`src/rtl/starfield_pkg.sv`:
```
// Shared constants, types and helpers for the parallax starfield: LFSR taps,
// layer colours, sweep FSM encoding and the reset-position functions.
package starfield_pkg;

  localparam logic [15:0] LFSR_SEED_DEFAULT = 16'hACE1;
  // Feedback from bits 16,14,13,11 (1-based), i.e. indices 15,13,12,10.
  localparam logic [15:0] LFSR_TAPS = 16'hB400;

  localparam logic [2:0] COL_FAR  = 3'b001;
  localparam logic [2:0] COL_MID  = 3'b011;
  localparam logic [2:0] COL_NEAR = 3'b111;

  typedef enum logic {
    IDLE   = 1'b0,
    UPDATE = 1'b1
  } state_t;

  function automatic logic [9:0] init_x(input int i, input int count, input int h_res);
    return 10'(i * (h_res / count) + 8);
  endfunction

  function automatic logic [9:0] init_y(input int i, input int v_res);
    return 10'((i * 73) % v_res);
  endfunction

  // The nearest layer is always white, so a single-layer field is white too.
  function automatic logic [2:0] layer_colour(input int l, input int layers);
    if (l == layers - 1) return COL_NEAR;
    else if (l == 0)     return COL_FAR;
    else                 return COL_MID;
  endfunction

endpackage

```
`src/rtl/starfield_engine_if.sv`:
```
// Pixel query, frame control and status signals between the VGA pipeline and
// the starfield engine.
interface starfield_engine_if;
  logic [9:0] x;
  logic [9:0] y;
  logic       frame_tick;
  logic       pause;
  logic [2:0] star_rgb;
  logic       star_on;
  logic       busy;

  modport master (
    output x, y, frame_tick, pause,
    input  star_rgb, star_on, busy
  );

  modport slave (
    input  x, y, frame_tick, pause,
    output star_rgb, star_on, busy
  );
endinterface

```
`src/rtl/starfield_lfsr16.sv`:
```
// Free-running 16-bit Fibonacci LFSR; keeps stepping regardless of pause so
// respawn positions stay unpredictable.
module starfield_lfsr16
  import starfield_pkg::*;
#(
  parameter logic [15:0] SEED = LFSR_SEED_DEFAULT
) (
  input  logic        clk25,
  input  logic        reset,
  output logic [15:0] lfsr
);

  always_ff @(posedge clk25 or posedge reset) begin
    if (reset) lfsr <= SEED;
    else       lfsr <= {lfsr[14:0], ^(lfsr & LFSR_TAPS)};
  end

endmodule

```
`src/rtl/starfield_engine.sv`:
```
// Multi-layer parallax starfield: positions are swept one star per cycle after
// each frame tick, and every pixel is hit-tested against all stars in parallel.
module starfield_engine
  import starfield_pkg::*;
#(
  parameter int          STAR_COUNT = 32,
  parameter int          LAYERS     = 3,
  parameter int          H_RES      = 640,
  parameter int          V_RES      = 480,
  parameter logic [15:0] LFSR_SEED  = LFSR_SEED_DEFAULT
) (
  input logic               clk25,
  input logic               reset,
  starfield_engine_if.slave bus
);

  localparam int               IDX_W    = $clog2(STAR_COUNT);
  localparam logic [IDX_W-1:0] IDX_LAST = IDX_W'(STAR_COUNT - 1);
  localparam logic [10:0]      H_RES_W  = 11'(H_RES);
  localparam logic [10:0]      V_RES_W  = 11'(V_RES);

  state_t           state;
  state_t           state_next;
  logic [IDX_W-1:0] idx;
  logic [9:0]       star_x [STAR_COUNT];
  logic [9:0]       star_y [STAR_COUNT];
  logic [15:0]      lfsr;
  logic             lfsr_unused;
  logic [10:0]      speed;
  logic [10:0]      ny;
  logic [10:0]      r_ext;
  logic [9:0]       respawn_x;
  logic             hit_any;
  logic [2:0]       hit_rgb;
  logic             star_on_q;
  logic [2:0]       star_rgb_q;

  starfield_lfsr16 #(.SEED(LFSR_SEED)) u_lfsr (
    .clk25 (clk25),
    .reset (reset),
    .lfsr  (lfsr)
  );

  assign lfsr_unused = ^lfsr[15:10];

  // With 2*H_RES >= 1024 a single subtraction folds any 10-bit value on screen.
  always_comb begin
    speed     = 11'((int'(idx) % LAYERS) + 1);
    ny        = {1'b0, star_y[idx]} + speed;
    r_ext     = {1'b0, lfsr[9:0]};
    respawn_x = (r_ext < H_RES_W) ? r_ext[9:0] : 10'(r_ext - H_RES_W);
  end

  always_comb begin
    state_next = state;
    case (state)
      IDLE:    if (bus.frame_tick && !bus.pause) state_next = UPDATE;
      UPDATE:  if (idx == IDX_LAST) state_next = IDLE;
      default: state_next = IDLE;
    endcase
  end

  always_ff @(posedge clk25 or posedge reset) begin
    if (reset) begin
      state <= IDLE;
      idx   <= '0;
      for (int i = 0; i < STAR_COUNT; i++) begin
        star_x[i] <= init_x(i, STAR_COUNT, H_RES);
        star_y[i] <= init_y(i, V_RES);
      end
    end else begin
      state <= state_next;
      if (state == UPDATE) begin
        idx <= (idx == IDX_LAST) ? '0 : idx + 1'b1;
        if (ny >= V_RES_W) begin
          star_y[idx] <= 10'(ny - V_RES_W);
          star_x[idx] <= respawn_x;
        end else begin
          star_y[idx] <= ny[9:0];
        end
      end else begin
        idx <= '0;
      end
    end
  end

  // Layers are scanned near-last so the nearest overlapping star sets the colour.
  always_comb begin
    hit_any = 1'b0;
    hit_rgb = 3'b000;
    for (int l = 0; l < LAYERS; l++) begin
      for (int i = l; i < STAR_COUNT; i += LAYERS) begin
        if (star_x[i] == bus.x && star_y[i] == bus.y) begin
          hit_any = 1'b1;
          hit_rgb = layer_colour(l, LAYERS);
        end
      end
    end
  end

  always_ff @(posedge clk25 or posedge reset) begin
    if (reset) begin
      star_on_q  <= 1'b0;
      star_rgb_q <= 3'b000;
    end else begin
      star_on_q  <= hit_any;
      star_rgb_q <= hit_rgb;
    end
  end

  assign bus.star_on  = star_on_q;
  assign bus.star_rgb = star_rgb_q;
  assign bus.busy     = (state == UPDATE);

endmodule
```
`src/flat_wrapper.sv`:
```
// flat-port wrapper written by rule: the top's interface ports become plain ports
module starfield_engine_flat import starfield_pkg::*;
#(
  parameter int          STAR_COUNT = 32,
  parameter int          LAYERS     = 3,
  parameter int          H_RES      = 640,
  parameter int          V_RES      = 480,
  parameter logic [15:0] LFSR_SEED  = LFSR_SEED_DEFAULT
)
  (clk25, reset, bus_x, bus_y, bus_frame_tick, bus_pause, bus_star_rgb, bus_star_on, bus_busy);
  starfield_engine_if bus_i ();
  input logic clk25;
  input logic reset;
  input wire logic [$bits(bus_i.x)-1:0] bus_x;
  input wire logic [$bits(bus_i.y)-1:0] bus_y;
  input wire logic [$bits(bus_i.frame_tick)-1:0] bus_frame_tick;
  input wire logic [$bits(bus_i.pause)-1:0] bus_pause;
  output wire logic [$bits(bus_i.star_rgb)-1:0] bus_star_rgb;
  output wire logic [$bits(bus_i.star_on)-1:0] bus_star_on;
  output wire logic [$bits(bus_i.busy)-1:0] bus_busy;
  assign bus_i.x = bus_x;
  assign bus_i.y = bus_y;
  assign bus_i.frame_tick = bus_frame_tick;
  assign bus_i.pause = bus_pause;
  assign bus_star_rgb = bus_i.star_rgb;
  assign bus_star_on = bus_i.star_on;
  assign bus_busy = bus_i.busy;
  starfield_engine #(.STAR_COUNT(STAR_COUNT), .LAYERS(LAYERS), .H_RES(H_RES), .V_RES(V_RES), .LFSR_SEED(LFSR_SEED)) u_core (.clk25(clk25), .reset(reset), .bus(bus_i));
endmodule
```
`config.mk`:
```
export PLATFORM = ihp-sg13g2
export DESIGN_NAME = starfield_engine_flat
export DESIGN_NICKNAME = d
export VERILOG_FILES = /design/src/rtl/starfield_pkg.sv /design/src/rtl/starfield_engine_if.sv /design/src/rtl/starfield_lfsr16.sv /design/src/rtl/starfield_engine.sv /design/src/flat_wrapper.sv
export SDC_FILE = /design/constraint.sdc
export NUM_CORES = 2
export LEC_CHECK = 0
export BUFFER_PORTS_ARGS = -buffer_cell sg13g2_buf_2
export CAP_MARGIN = 10
export CORE_UTILIZATION = 50
export DETAILED_ROUTE_END_ITERATION = 10
export GPL_ROUTABILITY_DRIVEN = 0
export PLACE_DENSITY = 0.75
export SYNTH_ARGS = -nofsm -noshare
export SYNTH_HDL_FRONTEND = slang
export SYNTH_SLANG_ARGS = --single-unit
```
`constraint.sdc`:
```
create_clock -name clk25 -period 27 [get_ports clk25]
set_input_delay 2.7 -clock clk25 [delete_from_list [all_inputs] [get_ports clk25]]
set_output_delay 2.7 -clock clk25 [all_outputs]
set_load 0.05 [all_outputs]
```
-- Word-level counts from Yosys, hierarchy flattened
Index checks and enable logic that the tools add are counted.
- add/subtract/negate cells: 5
- div/mod/pow operators: 1
- magnitude comparators: 4
- eq/ne operators: 65
- mux-type cells: 79
- bitwise operators: 2
- reduce and logical (&&, ||, !) cells: 37
- operator list (cell ; number):
    320-bit bitwise mux ; 3
    10-bit equality test ; 64
    320-bit two-way mux ; 1
    3-bit two-way mux ; 31
    10-bit binary-select mux with 5-bit select ; 1
    10-bit demux with 5-bit select ; 1
    10-bit two-way mux ; 4
    1-bit two-way mux ; 35
    1-bit logical AND ; 34
    6-bit by 3-bit modulo with 32-bit output, second input constant ; 1
    16-bit parity ; 1
    10-bit by 11-bit adder with 11-bit output ; 1
    11-bit by 2-bit adder with 11-bit output, second input constant ; 1
    11-bit by 9-bit >= comparator with 1-bit output, second input constant ; 1
    10-bit < comparator, second input constant ; 1
    5-bit two-way mux ; 2
    10-bit subtractor, second input constant ; 1
    10-bit by 9-bit subtractor with 10-bit output, second input constant ; 1
    6-bit >= comparator, second input constant ; 1
    6-bit by 1-bit < comparator with 1-bit output, second input constant ; 1
    5-bit NOT with 6-bit output ; 1
    5-bit by 1-bit adder with 5-bit output, second input constant ; 1
    5-bit equality test, second input constant ; 1
    1-bit one-hot mux with 2 select lines ; 1
    other kinds (3) ; 3
- flip-flop bits (word level): 666
- output and inout bits: 5

-- Longest topological paths before layout
- depth after elaboration: 34
- gate-level depth with buffers: 20
- mapped depth without buffers: 10

-- Modules after synthesis
Synthesis repeated with hierarchy kept, for this count alone.
- cell total of the unflattened synthesis: 3456
- area, all modules: 68578.8 µm²
- modules (own cells, without submodules) (module ; instances ; cells an instance ; area each (µm²) ; sequential area each (µm²)):
    starfield_engine ; 1 ; 3424 ; 67680.6 ; 31254.9
    starfield_lfsr16 ; 1 ; 32 ; 898.1 ; 783.8

-- Worst setup path after synthesis
No wires, ideal clock.
- kind: in2reg
- from: input bus_y[2]
- to: register u_core.star_rgb_q[0] (netlist: u_core.bus.star_rgb[0])
- library setup time: 0.116 ns
- data arrival time: 4.149 ns
- slack: 22.735 ns
- cell stages on the path: 10
- buffers on the path: 4
- cell sequence: buf_1 -> buf_1 -> buf_1 -> buf_1 -> xor2_1 -> nand4_1 -> nor3_1 -> nand3_1 -> nand3_1 -> or4_1
- longest elaborated chain between the ends: 34
- RTL lines (item ; line ; RTL):
    from (decl) ; flat_wrapper.sv:15 ; input wire logic [$bits(bus_i.y)-1:0] bus_y;
    10-bit equality test ; starfield_engine.sv:93 ; if (star_x[i] == bus.x && star_y[i] == bus.y) begin
    1-bit logical AND ; starfield_engine.sv:93 ;
    1-bit two-way mux ; starfield_engine.sv:93 ;
    3-bit two-way mux (30 in a row) ; starfield_engine.sv:93 ;
    3-bit two-way mux (*) ; starfield_engine.sv:93 ;
    to (signal assigned) ; starfield_engine.sv:107 ; star_rgb_q <= hit_rgb;
    to (decl) ; starfield_engine.sv:36 ; logic [2:0] star_rgb_q;
Every way passes the cells marked *; elsewhere a longest branch is shown, timed or not.
A chain may end at the register's enable or synchronous reset.

==> impl_metrics.env <==
export IMPL_status="finished with violations"
export IMPL_violations="fanout limit"
export IMPL_synth_seq_cells=654
export IMPL_synth_compound_area_frac=0.07496
export IMPL_drv_fanout=1
export IMPL_top_layer_used="Metal5"
export IMPL_core_um2=127700
export IMPL_fmax_mhz=196.5
export IMPL_min_to="u_core.u_lfsr.lfsr[11]"
export IMPL_root_buffer="buf_16"
export IMPL_wl_metal2_mm=74.38
export IMPL_dr_total_vias=28060
export IMPL_cts_num_sinks=654
export IMPL_period_needed_ns=5.089
export IMPL_ir_worst_vdd_mv=3.575
export IMPL_start_util=0.5072
export IMPL_p_per_area_nw_per_um2=60.12
export IMPL_p_leak_nw=4125
export IMPL_critPathKind="primary input to asynchronous set/reset pin"
export IMPL_min_period_over_period=0.1885
export IMPL_slowest_delay_ns=0.26
export IMPL_ant_nets=0
export IMPL_hold_viol=0
export IMPL_final_cell_count_no_fill=3622
export IMPL_rsz0062_at_grt="false"
export IMPL_wl_metal3_mm=77.35
export IMPL_worstMarginPinSlew_ns=1.094
export IMPL_fillers=6528
export IMPL_die_height_um=395.0
export IMPL_arrival_ns=5.25
export IMPL_postCtsSetupRepairBufs=0
export IMPL_wl_per_cell_um=46.26
export IMPL_ys_flop_type="dfrbpq_1"
export IMPL_hold_path_cell_count=0
export IMPL_drv_cap=0
export IMPL_taps=0
export IMPL_min_path_type="register to register"
export IMPL_path_buf_inv=12
export IMPL_postSynthCellCount=3401
export IMPL_place_detailed_hpwl_mm=128.6
export IMPL_wl_metal4_mm=15.35
export IMPL_setup_tns_ns=0
export IMPL_dp_cells=3507
export IMPL_yosys_mux_area_fraction=0.1155
export IMPL_ioPinCount=29
export IMPL_cts_tree="built"
export IMPL_dieArea_um2=156000
export IMPL_r2r_end="u_core.star_x[260]"
export IMPL_grt_pass1_wl_mm=235.1
export IMPL_die_w_um=395.0
export IMPL_drive_gt1_frac=0.04281
export IMPL_synthXorXnorAreaFrac=0.1447
export IMPL_drv_slew=0
export IMPL_yosys_area_share_simple=0.1038
export IMPL_slew_headroom=0.5635
export IMPL_multi_input_area_um2=28440
export IMPL_synth_distinct_cells=39
export IMPL_dr_pass1_iters=5
export IMPL_grt_usage=0.1370
export IMPL_yosys_warnings=1
export IMPL_skew_ns=0.04292
export IMPL_grt_pass1_vias=26706
export IMPL_setup_viol=0
export IMPL_port_buffer_count=28
export IMPL_regArea_um2=32040
export IMPL_rows=94
export IMPL_holdCritStartpoint="u_core.u_lfsr.lfsr[10]"
export IMPL_antenna_found_initial=0
export IMPL_r2r_cells=20
export IMPL_overflow=0
export IMPL_r2r_start="u_core.idx[0]"
export IMPL_h_tree_depth=4
export IMPL_cts_buffer_depth=3
export IMPL_regToRegSetupSlack_ns=21.94
export IMPL_critPathMostFrequentCell="buf_1"
export IMPL_drc_errors=0
export IMPL_yosysSeqAreaShare=0.4945
export IMPL_drt_iter0_markers=2769
export IMPL_cts_resized=0
export IMPL_cts_hold_buf=0
export IMPL_cts_made_buffers=99
export IMPL_path_cells="buf_2, inv_1, buf_1, buf_1, buf_1, buf_1, buf_1, buf_1, buf_1, buf_1, buf_1, buf_1"
export IMPL_crit_required_ns=27.16
export IMPL_cpMaxStageDelayCell="buf_1"
export IMPL_via_per_inst=7.747
export IMPL_syn_nets=3425
export IMPL_path_delay_family="buffers and inverters"
export IMPL_cp_max_fo=8
export IMPL_synth_comb_area_leader="XOR/XNOR gates"
export IMPL_syn2layout_area_growth_pct=7.423
export IMPL_insertion_delay_ns=0.37
export IMPL_syn_area_um2=64790
export IMPL_crit_path_start_kind="primary input"
export IMPL_cts_clk_slew_worst_paths_ns=0.02
export IMPL_drt_total_wl_mm=167.5
export IMPL_endpoint_kind="asynchronous set/reset pin"
export IMPL_avgSynthCellArea_um2=19.05
export IMPL_num_nets_final=3632
export IMPL_grt_max_degree=17
[synth_stat cells (38+ instances only)]
cell type | number | share of area
a22oi_1 | 60 | 0.010
buf_1 | 214 | 0.024
buf_2 | 48 | 0.0067
buf_4 | 57 | 0.013
dfrbpq_1 | 654 | 0.49
inv_1 | 107 | 0.0090
mux2_1 | 299 | 0.084
mux4_1 | 54 | 0.032
nand2_1 | 316 | 0.035
nand2b_1 | 42 | 0.0059
nand3_1 | 38 | 0.0053
nand4_1 | 111 | 0.019
nor2_1 | 81 | 0.0091
nor3_1 | 42 | 0.0059
nor4_1 | 73 | 0.012
o21ai_1 | 424 | 0.059
xnor2_1 | 331 | 0.074
xor2_1 | 315 | 0.071
[metrics by stage]
| stage | power, mW | instance area, µm² | hold WS, ns | setup WS, ns | utilization |
|---|---|---|---|---|---|
| finish | 4.185 | 69600 | 0.2183 | 21.91 | 0.5449 |
| global route | 4.285 | 69600 | 0.2271 | 21.72 | 0.5448 |
| CTS | 4.112 | 69600 | 0.2231 | 22.00 | 0.5448 |
| detailed placement | 3.209 | 64470 | 0.2154 | 21.59 | 0.5046 |
| global placement | 3.186 | 64470 | 0.2143 | 21.67 | 0.5046 |
| floorplan | 2.821 | 64790 | 0.1911 | 13.12 | - |
[layout make-up]
cell class,count,area share
inverter,110,0.008733
clock inverter,1,0.0001043
multi-input combinational,2285,0.4087
timing repair buffer,458,0.04849
antenna,1,0.00007820
clock buffer,113,0.07364
sequential,654,0.4603
[flip-flops by register name, indices dropped and copies added, names as in the netlist]
signal	count
u_core.star_y	309
u_core.bus.busy	1
u_core.idx	5
u_core.star_x	320
u_core.u_lfsr.lfsr	16
u_core.bus.star_rgb	3
[placed cells by master, fill, tap and decap left out, types with 2 or more instances in the layout]
master / netlist / final
dfrbpq_1: 654 / 654
buf_1: 214 / 430
o21ai_1: 424 / 424
xnor2_1: 331 / 331
nand2_1: 316 / 316
xor2_1: 315 / 315
mux2_1: 299 / 299
buf_16: 5 / 113
nand4_1: 111 / 111
inv_1: 107 / 107
nor2_1: 81 / 81
nor4_1: 73 / 73
a22oi_1: 60 / 60
mux4_1: 54 / 54
nor3_1: 42 / 42
nand2b_1: 42 / 42
nand3_1: 38 / 38
buf_2: 48 / 28
a21oi_1: 21 / 21
and2_1: 20 / 20
nor2b_1: 9 / 9
or2_1: 9 / 9
a221oi_1: 8 / 8
and3_1: 7 / 7
nand3b_1: 4 / 4
inv_2: 2 / 3
a21o_1: 3 / 3
and4_1: 3 / 3
or3_1: 3 / 3
nor4_2: 3 / 3
nor2b_2: 2 / 2
nor2_2: 2 / 2
or4_1: 2 / 2
[cell families after synthesis]
group                  Yosys count
XOR/XNOR                       646
multiplexers                   353
AO/OA/AOI/OAI                  517
buffers and inverters          462
AND/OR/NAND/NOR                769
flip-flops                     654
[routing by layer]
layer | vias to the layer above | global-route usage
Metal1 | 12542 | -
Metal2 | 13727 | 0.3146
Metal3 | 1727 | 0.2285
Metal4 | 64 | 0.01320
Metal5 | - | 0
[worst max-delay path by stage]
stage / from / to / slack, ns / cells after the start
after floorplan: reset / u_core.bus.busy / 13.12 / 1
after global placement: reset / u_core.star_x[158] / 21.67 / 12
after detailed placement: reset / u_core.star_x[156] / 21.59 / 12
after CTS: reset / u_core.star_x[152] / 22.00 / 12
after global routing: u_core.idx[0] / u_core.star_x[260] / 21.72 / 20
final: reset / u_core.star_x[156] / 21.91 / 12
[power breakdown]
group	internal, mW	switching (mW)
sequential	1.72	0.179
clock	0.607	0.305
combinational	0.463	0.909
(Power assumes the default switching activity.)
